$ cat config.mk
export PLATFORM = asap7
export DESIGN_NAME = uart_rx_param
export DESIGN_NICKNAME = d
export VERILOG_FILES = /design/src/rtl/uart_pkg.sv /design/src/rtl/uart_baud_tick.sv /design/src/rtl/uart_rx_param.sv
export SDC_FILE = /design/constraint.sdc
export NUM_CORES = 1
export LEC_CHECK = 0
export ABC_CLOCK_PERIOD_IN_PS = 310
export CELL_PAD_IN_SITES_DETAIL_PLACEMENT = 1
export CELL_PAD_IN_SITES_GLOBAL_PLACEMENT = 1
export CORE_MARGIN = 0.5
export CORE_UTILIZATION = 50
export CORNER = TC
export CTS_CLUSTER_DIAMETER = 15
export CTS_CLUSTER_SIZE = 12
export DETAILED_ROUTE_END_ITERATION = 16
export DONT_BUFFER_PORTS = 1
export PLACE_DENSITY = 0.79
export SETUP_SLACK_MARGIN = 2.0
export SLEW_MARGIN = 5
export SYNTH_ARGS = -nofsm -noshare
export SYNTH_HDL_FRONTEND = slang
export SYNTH_SLANG_ARGS = --single-unit
export TNS_END_PERCENT = 20
$ cat constraint.sdc
# times in ps, capacitances in fF
create_clock -name clk -period 310 [get_ports clk]
set_clock_uncertainty 15 [all_clocks]
set_input_delay 62 -clock clk [delete_from_list [all_inputs] [get_ports clk]]
set_output_delay 62 -clock clk [all_outputs]
set_load 5 [all_outputs]
$ cat src/rtl/uart_pkg.sv
// Shared definitions for the parametrised UART receiver.
// No logic: parity mode codes, FSM state encoding and a 2-of-3 voter.
// Backpressure: not applicable.
package uart_pkg;

    localparam int PAR_NONE      = 0;
    localparam int PAR_EVEN      = 1;
    localparam int PAR_ODD       = 2;
    localparam int MAX_DATA_BITS = 9;

    typedef enum logic [2:0] {
        ST_IDLE,
        ST_START,
        ST_DATA,
        ST_PARITY,
        ST_STOP,
        ST_WAIT_IDLE
    } rx_state_e;

    function automatic logic maj3(input logic a, input logic b, input logic c);
        return (a & b) | (a & c) | (b & c);
    endfunction

endpackage

$ cat src/rtl/uart_baud_tick.sv
// Oversample tick generator: one-cycle pulse every CLK_DIV clk.
// Latency: first tick CLK_DIV clk after clear; free-running otherwise.
// Backpressure: none, clear restarts the phase.
module uart_baud_tick #(
    parameter int CLK_DIV = 4
) (
    input  logic clk,
    input  logic rst,
    input  logic clear,
    output logic tick
);

    localparam int CW = (CLK_DIV > 1) ? $clog2(CLK_DIV) : 1;
    localparam logic [CW-1:0] LAST = CW'(CLK_DIV - 1);

    logic [CW-1:0] cnt;

    always_ff @(posedge clk) begin
        if (rst || clear) begin
            cnt <= '0;
        end else if (cnt == LAST) begin
            cnt <= '0;
        end else begin
            cnt <= cnt + 1'b1;
        end
    end

    assign tick = (cnt == LAST);

endmodule

$ cat src/rtl/uart_rx_param.sv
// Parametrised UART receiver with majority voting and error/break/overrun detection.
// Latency: valid_out rises 2 clk after the clk holding the last stop-bit vote.
// Backpressure: valid_out held until ready_in; a frame completing while held is dropped (overrun_err).
module uart_rx_param
    import uart_pkg::*;
#(
    parameter int CLK_DIV    = 4,
    parameter int OVERSAMPLE = 16,
    parameter int DATA_BITS  = 8,
    parameter int PARITY     = 0,
    parameter int STOP_BITS  = 1
) (
    input  logic                 clk,
    input  logic                 rst,
    input  logic                 ena,
    input  logic                 rx,
    output logic [DATA_BITS-1:0] data_out,
    output logic                 valid_out,
    input  logic                 ready_in,
    output logic                 parity_err,
    output logic                 frame_err,
    output logic                 break_det,
    output logic                 overrun_err,
    output logic                 busy
);

    localparam int TW = $clog2(OVERSAMPLE);
    localparam logic [TW-1:0] T_VOTE    = TW'(OVERSAMPLE / 2 + 1);
    localparam logic [TW-1:0] T_LAST    = TW'(OVERSAMPLE - 1);
    localparam logic [3:0]    LAST_DATA = 4'(DATA_BITS - 1);
    localparam logic [3:0]    LAST_STOP = 4'(STOP_BITS - 1);

    rx_state_e state, state_nxt;

    logic                 rx_meta, rx_s;
    logic [1:0]           samp;
    logic                 tick, div_clear;
    logic [TW-1:0]        tcnt;
    logic [3:0]           bcnt;
    logic [DATA_BITS-1:0] sh;
    logic                 par_bit, par_err_p, frm_err_p, stop_one;
    logic                 done, done_brk, done_perr, done_ferr;
    logic                 vote, vote_tick, start_edge, last_data, last_stop, brk_now, par_exp;

    always_ff @(posedge clk) begin
        if (rst) begin
            rx_meta <= 1'b1;
            rx_s    <= 1'b1;
        end else begin
            rx_meta <= rx;
            rx_s    <= rx_meta;
        end
    end

    uart_baud_tick #(.CLK_DIV(CLK_DIV)) u_baud_tick (
        .clk   (clk),
        .rst   (rst),
        .clear (div_clear),
        .tick  (tick)
    );

    // samp holds the two previous ticks; rx_s is the third sample at the vote tick
    always_ff @(posedge clk) begin
        if (rst) begin
            samp <= 2'b11;
        end else if (tick) begin
            samp <= {samp[0], rx_s};
        end
    end

    assign vote       = maj3(samp[1], samp[0], rx_s);
    assign vote_tick  = tick && (tcnt == T_VOTE);
    assign start_edge = (state == ST_IDLE) && ena && !rx_s;
    assign last_data  = (bcnt == LAST_DATA);
    assign last_stop  = (bcnt == LAST_STOP);
    assign brk_now    = (sh == '0) && !par_bit && !stop_one && !vote;
    assign par_exp    = (PARITY == PAR_EVEN) ? ^sh : ~^sh;

    always_ff @(posedge clk) begin
        if (rst) begin
            state <= ST_IDLE;
        end else begin
            state <= state_nxt;
        end
    end

    always_comb begin
        state_nxt = state;
        if (state != ST_IDLE && !ena) begin
            state_nxt = ST_IDLE;
        end else begin
            case (state)
                ST_IDLE:      if (start_edge) state_nxt = ST_START;
                ST_START:     if (vote_tick) state_nxt = vote ? ST_IDLE : ST_DATA;
                ST_DATA:      if (vote_tick && last_data)
                                  state_nxt = (PARITY != PAR_NONE) ? ST_PARITY : ST_STOP;
                ST_PARITY:    if (vote_tick) state_nxt = ST_STOP;
                ST_STOP:      if (vote_tick && last_stop)
                                  state_nxt = brk_now ? ST_WAIT_IDLE : ST_IDLE;
                ST_WAIT_IDLE: if (tick && rx_s && tcnt == T_LAST) state_nxt = ST_IDLE;
                default:      state_nxt = ST_IDLE;
            endcase
        end
    end

    always_comb begin
        busy      = (state != ST_IDLE);
        div_clear = start_edge;
    end

    always_ff @(posedge clk) begin
        if (rst) begin
            tcnt      <= '0;
            bcnt      <= '0;
            sh        <= '0;
            par_bit   <= 1'b0;
            par_err_p <= 1'b0;
            frm_err_p <= 1'b0;
            stop_one  <= 1'b0;
            done      <= 1'b0;
            done_brk  <= 1'b0;
            done_perr <= 1'b0;
            done_ferr <= 1'b0;
        end else begin
            done <= 1'b0;
            case (state)
                ST_IDLE: begin
                    tcnt      <= '0;
                    bcnt      <= '0;
                    par_bit   <= 1'b0;
                    par_err_p <= 1'b0;
                    frm_err_p <= 1'b0;
                    stop_one  <= 1'b0;
                end
                // here tcnt counts consecutive high ticks instead of bit phase
                ST_WAIT_IDLE: if (tick) tcnt <= rx_s ? tcnt + 1'b1 : '0;
                default:      if (tick) tcnt <= (tcnt == T_LAST) ? '0 : tcnt + 1'b1;
            endcase
            if (vote_tick) begin
                case (state)
                    ST_DATA: begin
                        sh   <= {vote, sh[DATA_BITS-1:1]};
                        bcnt <= last_data ? 4'd0 : bcnt + 4'd1;
                    end
                    ST_PARITY: begin
                        par_bit   <= vote;
                        par_err_p <= (vote != par_exp);
                    end
                    ST_STOP: begin
                        stop_one  <= stop_one | vote;
                        frm_err_p <= frm_err_p | !vote;
                        bcnt      <= last_stop ? 4'd0 : bcnt + 4'd1;
                        if (last_stop) begin
                            done      <= ena;
                            done_brk  <= brk_now;
                            done_perr <= par_err_p;
                            done_ferr <= frm_err_p | !vote;
                            if (brk_now) tcnt <= '0;
                        end
                    end
                    default: ;
                endcase
            end
        end
    end

    always_ff @(posedge clk) begin
        if (rst) begin
            data_out    <= '0;
            valid_out   <= 1'b0;
            parity_err  <= 1'b0;
            frame_err   <= 1'b0;
            break_det   <= 1'b0;
            overrun_err <= 1'b0;
        end else begin
            break_det   <= 1'b0;
            overrun_err <= 1'b0;
            if (valid_out && ready_in) valid_out <= 1'b0;
            if (done) begin
                if (done_brk) begin
                    break_det <= 1'b1;
                end else if (!valid_out || ready_in) begin
                    data_out   <= sh;
                    parity_err <= done_perr;
                    frame_err  <= done_ferr;
                    valid_out  <= 1'b1;
                end else begin
                    overrun_err <= 1'b1;
                end
            end
        end
    end

endmodule

==> results of run 1 <==
==> stage by stage <==
step / std cells / instance area, um2
floorplan: 270 / 33.8
global route: 342 / 37.5
global placement: 324 / 35.1
finish: 342 / 37.5
CTS: 340 / 37.3
detailed placement: 324 / 35.1
==> sequential cells by signal, summed over array words and instances (netlist names), 2 cells and up <==
name and cells:
state 3, u_baud_tick.cnt 2, sh 8, data_out 8
tcnt 4, bcnt 4, samp 2
==> worst min-delay path: cells and delay by family <==
| family | cells | cell delay (ps) |
|---|---|---|
| compound gates | 1 | 18 |
| simple gates | 2 | 20 |
==> cell type report <==
class	count	area, um2	area share [%]
Clock inverter	1	0.321	0.856
Multi-Input combinational cell	168	17.4	46.5
Sequential cell	46	13.4	35.9
Inverter	42	1.84	4.90
Clock buffer	7	1.24	3.31
Tap cell	60	1.75	4.67
Timing Repair Buffer	18	1.47	3.93
==> Yosys cell counts <==
| library cell | instances |
|---|---|
| AND2x2 | 8 |
| AND2x4 | 1 |
| AND3x1 | 14 |
| AND3x2 | 1 |
| AND4x1 | 7 |
| AND5x1 | 3 |
| AO21x1 | 14 |
| AO221x1 | 1 |
| AO222x2 | 1 |
| AO32x1 | 1 |
| AOI211x1 | 3 |
| AOI21x1 | 2 |
| BUFx2 | 10 |
| BUFx3 | 3 |
| BUFx6f | 1 |
| DFFHQNx1 | 46 |
| INVx1 | 42 |
| MAJx2 | 2 |
| NAND2x1 | 29 |
| NAND3x1 | 1 |
| NOR2x1 | 11 |
| NOR3x1 | 1 |
| OA211x2 | 19 |
| OA21x2 | 9 |
| OAI21x1 | 5 |
| OAI22x1 | 1 |
| OR2x2 | 3 |
| OR3x1 | 13 |
| OR4x1 | 6 |
| OR5x1 | 3 |
| XNOR2x2 | 8 |
| XOR2x2 | 1 |
==> path summary, 6_finish.rpt <==
kind | end | slack, ps | depth (start not counted)
hold reg to reg | rx_s | 35 | 1
hold / removal | bcnt[1] | 4 | 3
setup / recovery | state[1] | 12 | 5
setup reg to reg | state[1] | 12 | 5
==> kinds of logic (layout without fill, tap and decap cells) <==
logic type,after synthesis,after routing,synth area share (%)
adder cells (fa/ha/maj),2,2,0.777
flip-flops,46,46,39.7
AO/OA/AOI/OAI,56,56,18.6
XOR/XNOR,9,9,4.27
buffers and inverters,56,68,8.80
AND/OR/NAND/NOR,101,101,27.9
==> metal layers <==
metal  part of all wire (%)  up-vias
M3                       48      104
M2                       42     1283
M5                      1.7        0
M7                        0        -
M6                        0        0
M1                        -      937
M4                      7.8       17
==> power by group <==
part           switching, W  total [W]  leakage (nW)  internal [W]
combinational     0.0000120  0.0000206          24.4    0.00000861
clock             0.0000643   0.000147          1.92     0.0000828
sequential       0.00000167   0.000177          10.2      0.000176
==> timing repair <==
action                                 4_1_cts  5_1_grt
setup endpoints to repair                    1        1
gates resized for setup                      2        1
endpoints found under the hold margin       12        2
setup buffers                                3        0
hold buffers                                 5        2
==> results.ini, run 1 <==
[critical_path]
max_stage_delay_ps = 86
r2r-start = bcnt[1]
critical_path.max_fanout = 7
crit_path_start = bcnt[1]
cp_data_arrival_time_ps = 325
critPathKind = flip-flop to flip-flop
critPathMostFrequentCell = AND4x1
endpoint_kind = flip-flop
cp_slowest_cell = DFFHQNx1
worstPathCellList = AND4x1 -> AND4x1 -> OAI22x1 -> OR4x1 -> AOI21x1
crit_family = simple AND/OR/NAND/NOR gates
cp.required_ps = 337
crit_buf_inv = 0
cp-start-kind = flip-flop

[logic_synthesis]
syn_area_um2 = 33.8
synth_top_cell_area_share_pct = 39.7
synth-seq-area-share_pct = 39.7
netlist_instances = 270
syn_area_per_cell_um2 = 0.125
synth.distinct_cells = 32
synth_area_leaders = DFFHQNx1 40%, NAND2x1 7.5%, OA211x2 6.6%, INVx1 5.4%, XNOR2x2 3.8%
synth-seq-cells = 46
ys_warn_count = 1
yosysTopAreaCell = DFFHQNx1
syn_nets = 275

[route]
wl_per_cell_um = 1.84
first_pass_iters = 4
ant_nets = 0
route.m3.wl_um = 301
wl_m4_um = 49
vias_per_cell = 6.85
num_vias = 2341
drc = 0
drt-m2-wl_um = 267
totalWireLength_um = 629
dr.first_iter.drc_count = 51

[placement]
hpwl_um = 443
gp_congestion = 0.541
numPortBuffers = 0
post-place-ws_ps = 20.1

[die]
ios = 19
die_h_um = 9.22
core-area_um2 = 66.0
die_x_um = 9.22
fp.dieArea_um2 = 85.0
start_util_pct = 51.2
rows = 30

[grt]
gr-usage-m2_pct = 22.9
use_m3_pct = 18.3
grt_pass1_wl_um = 1030
grt_most_used_layer = M2
grt_max_degree = 21
gr-total-overflow = 0
grt_util_m4_pct = 2.62
track_usage_pct = 9.37
first_global_vias = 2201

[clock_tree]
htree_levels = 2
root_buffer = BUFx2
cts_tree = done
insertion_delay_ps = 60
numCtsBuffers = 5
cts.clk_slew.worst_paths_ps = 49
clk_path_buf_depth = 2
cts_num_sinks = 46

[timing]
final.period_utilization_pct = 96.1
max_freq_ghz = 3.36
finalSetupTns_ps = 0
slew_violations = 0
period_needed_ps = 298
tightest_slew_ps = 115
grt_setup_unrepaired = false
hold_ws_ps = 3.79
max-slew-margin-rel_pct = 64.1
setup_viol = 0
hold_viol_final = 0
fin_ws_ps = 12.0

[pwr]
p_per_area_nw_per_um2 = 9210
ir_drop_v = 0.00287
total_power_w = 0.000345
p_leak_nw = 36.5

[hold_path]
hp-class = input port to flip-flop
min_from = rst

[final_layout]
syn2layout_area_growth_pct = 10.9
final_cell_mix = 44 x DFFHQNx1, 42 x INVx1, 29 x NAND2x1, 19 x OA211x2, 14 x AO21x1
nets = 286
finish.utilization_pct = 56.8
drive_gt1_share_pct = 29.1
fillers = 470
diodes = 0
final_common_cell = DFFHQNx1

[status]
status = finished, final reports clean

[job]
drv_cap = 0

Note: power is estimated with default switching activity, not from simulation.
==> run 2, diff against run 1 <==
Settings changed: ABC_AREA set to 1, ABC_CLOCK_PERIOD_IN_PS 310 to 300, CORE_UTILIZATION 50 to 51, PLACE_DENSITY 0.79 to 0.8.
Clock period 310 ps to 300 ps, I/O delays scaled along.
==> run 2 against run 1 <==
Against the previous run:
- register-to-register slack improved by 13 ps
- synthesized cell count increased by 6.3%
- synthesized area increased by 13%
- utilization decreased by 0.27 points
- total power increased by 16%
- final area increased by 8.3%
- first-iteration DRC count increased by 9.8%
- non-clock buffer count decreased by 3
- count of clock-buffer cells in the layout unchanged
- cell count increased by 5.3%
- hold slack improved by 8.6 ps
- critical path type is now flip-flop to primary output
- largest cell class unchanged
- largest power group unchanged
==> results.ini, run 2 <==
[logic_synthesis]
synth-seq-area-share_pct = 35.0
syn_area_per_cell_um2 = 0.133
synthTopCellsByCount = 46 x DFFHQNx1, 42 x INVx1, 29 x NAND2x1
synth.most_common_cell = DFFHQNx1
yosysTopAreaCell = DFFHQNx1
syn_area_um2 = 38.3
ys_warn_count = 1
syn_nets = 292
synth.distinct_cells = 35
async_reset_ff_share_pct = 0
netlist_instances = 287
synth_area_leaders = DFFHQNx1 35%, NAND2x1 6.6%, AOI21x1 5.8%, OAI21x1 4.9%, INVx1 4.8%
synth_top_flop_cell = DFFHQNx1
synth-seq-cells = 46
synth_top_cell_area_share_pct = 35.0

[clock_tree]
hold_buffers = 5
root_buffer = BUFx2
cts_num_sinks = 46
htree_levels = 2
cts.repair.resized = 0
postCtsSetupRepairBufs = 0
numCtsBuffers = 5
cts_tree = done
cts.clk_slew.worst_paths_ps = 39
insertion_delay_ps = 56
clk_path_buf_depth = 2

[critical_path]
cp.required_ps = 225
critical_path.max_fanout = 4
cp-start-kind = flip-flop
endpoint_kind = primary output
critPathKind = flip-flop to primary output
crit_path_start = state[2]
cp_data_arrival_time_ps = 214
r2r_setup_slack_ps = 25
r2r-start = u_baud_tick.cnt[0]

[die]
ios = 19
die_h_um = 9.67
core-area_um2 = 71.9
start_util_pct = 53.3
fp.dieArea_um2 = 93.4
rows = 31
die_x_um = 9.67

[pwr]
ir_drop_v = 0.00301
p_per_area_nw_per_um2 = 9850
p_leak_nw = 36.6
total_power_w = 0.000400

[route]
ant_nets = 0
wl_per_cell_um = 1.66
route.m3.wl_um = 295
num_vias = 2260
totalWireLength_um = 598
dr.first_iter.drc_count = 56
wl_m4_um = 31
vias_per_cell = 6.28
drc = 0
first_pass_iters = 2
drt-m2-wl_um = 254

[timing]
tightest_slew_ps = 126
grt_setup_unrepaired = false
max_freq_ghz = 3.46
setup_viol = 0
slew_violations = 0
period_needed_ps = 289
finalSetupTns_ps = 0
final.period_utilization_pct = 96.4
max-slew-margin-rel_pct = 60.6
fin_ws_ps = 10.8
hold_viol_final = 0

[job]
drv_cap = 0

[final_layout]
diodes = 0
reg_top3 = data_out x8, sh x8
syn2layout_area_growth_pct = 5.98
final_cells = 360
final_cell_mix = 46 x DFFHQNx1, 42 x INVx1, 29 x NAND2x1, 20 x NOR2x1, 19 x AOI21x1
drive_gt1_share_pct = 29.2
final_common_cell = DFFHQNx1
fin_area_um2 = 40.6
nets = 302

[grt]
grt_pass1_wl_um = 990
gr-total-overflow = 0
track_usage_pct = 8.62
grt_max_degree = 22
first_global_vias = 2144

[placement]
post-place-ws_ps = 28.4
numPortBuffers = 0
gp_congestion = 0.543
place_inst = 346
placed_cell_area_um2 = 39.6
hpwl_um = 459

[hold_path]
hp-class = input port to flip-flop
min_from = ena

[status]
status = finished, final reports clean

## run 2: changes by cell type after synthesis, sizes merged, moves of 5 or more
| cell | delta |
|---|---|
| AND3 | -5 |
| AND4 | -5 |
| AO21 | -7 |
| AOI21 | +17 |
| INV | +6 |
| NAND3 | +8 |
| NOR2 | +15 |
| OA211 | -9 |
| OAI21 | +11 |
| OR3 | -10 |
| OR4 | -6 |
| XNOR2 | -7 |
| XOR2 | +11 |
## run 2: routing by layer
layer	global-route usage (%)	share of wire, %	vias up
M1	-	-	936
M2	20.5	42	1253
M3	16.9	49	56
M4	2.27	5.2	15
M5	2.31	2.7	0
M6	0	0	0
M7	0	0	-
## run 2: cells by family after synthesis
logic type	share of synthesized area [%]
compound gates	21.4
simple gates	28.6
flops	35.0
xor+xnor	5.48
buf+inv	9.44
## run 2: worst paths after layout
| check | end | cells after the start |
|---|---|---|
| setup / recovery | busy | 2 |
| hold / removal | state[1] | 3 |
| setup reg to reg | done_brk | 6 |
| hold reg to reg | rx_s | 1 |
## run 2: worst max-delay path, cell delays in order (launching register included)
cell and delay (ps):
DFFHQNx1 87, NAND3x2 40, BUFx3 32
## run 2: cell type report
cell class / instances / area (um2)
clock inverters: 1 / 0.0729
inverters: 48 / 2.29
clock buffers: 7 / 0.510
flip-flops and latches: 46 / 13.4
multi-input cells: 181 / 21.3
well taps: 62 / 1.81
repair buffers: 15 / 1.22
fillers: 498 / 31.3
## run 2: stage by stage
stage	hold slack [ps]	util, %
5_1_grt	10.6	56.5
4_1_cts	2.43	56.4
6_report	12.4	56.5
3_5_place_dp	33.8	55.1
3_3_place_gp	34.0	55.1
2_1_floorplan	30.7	-
## run 2: power breakdown
group | switching (W) | internal (W) | total, W
clock network | 0.0000571 | 0.0000249 | 0.0000820
logic | 0.0000757 | 0.0000482 | 0.000124
registers | 0.00000639 | 0.000188 | 0.000194
total | 0.000139 | 0.000261 | 0.000400
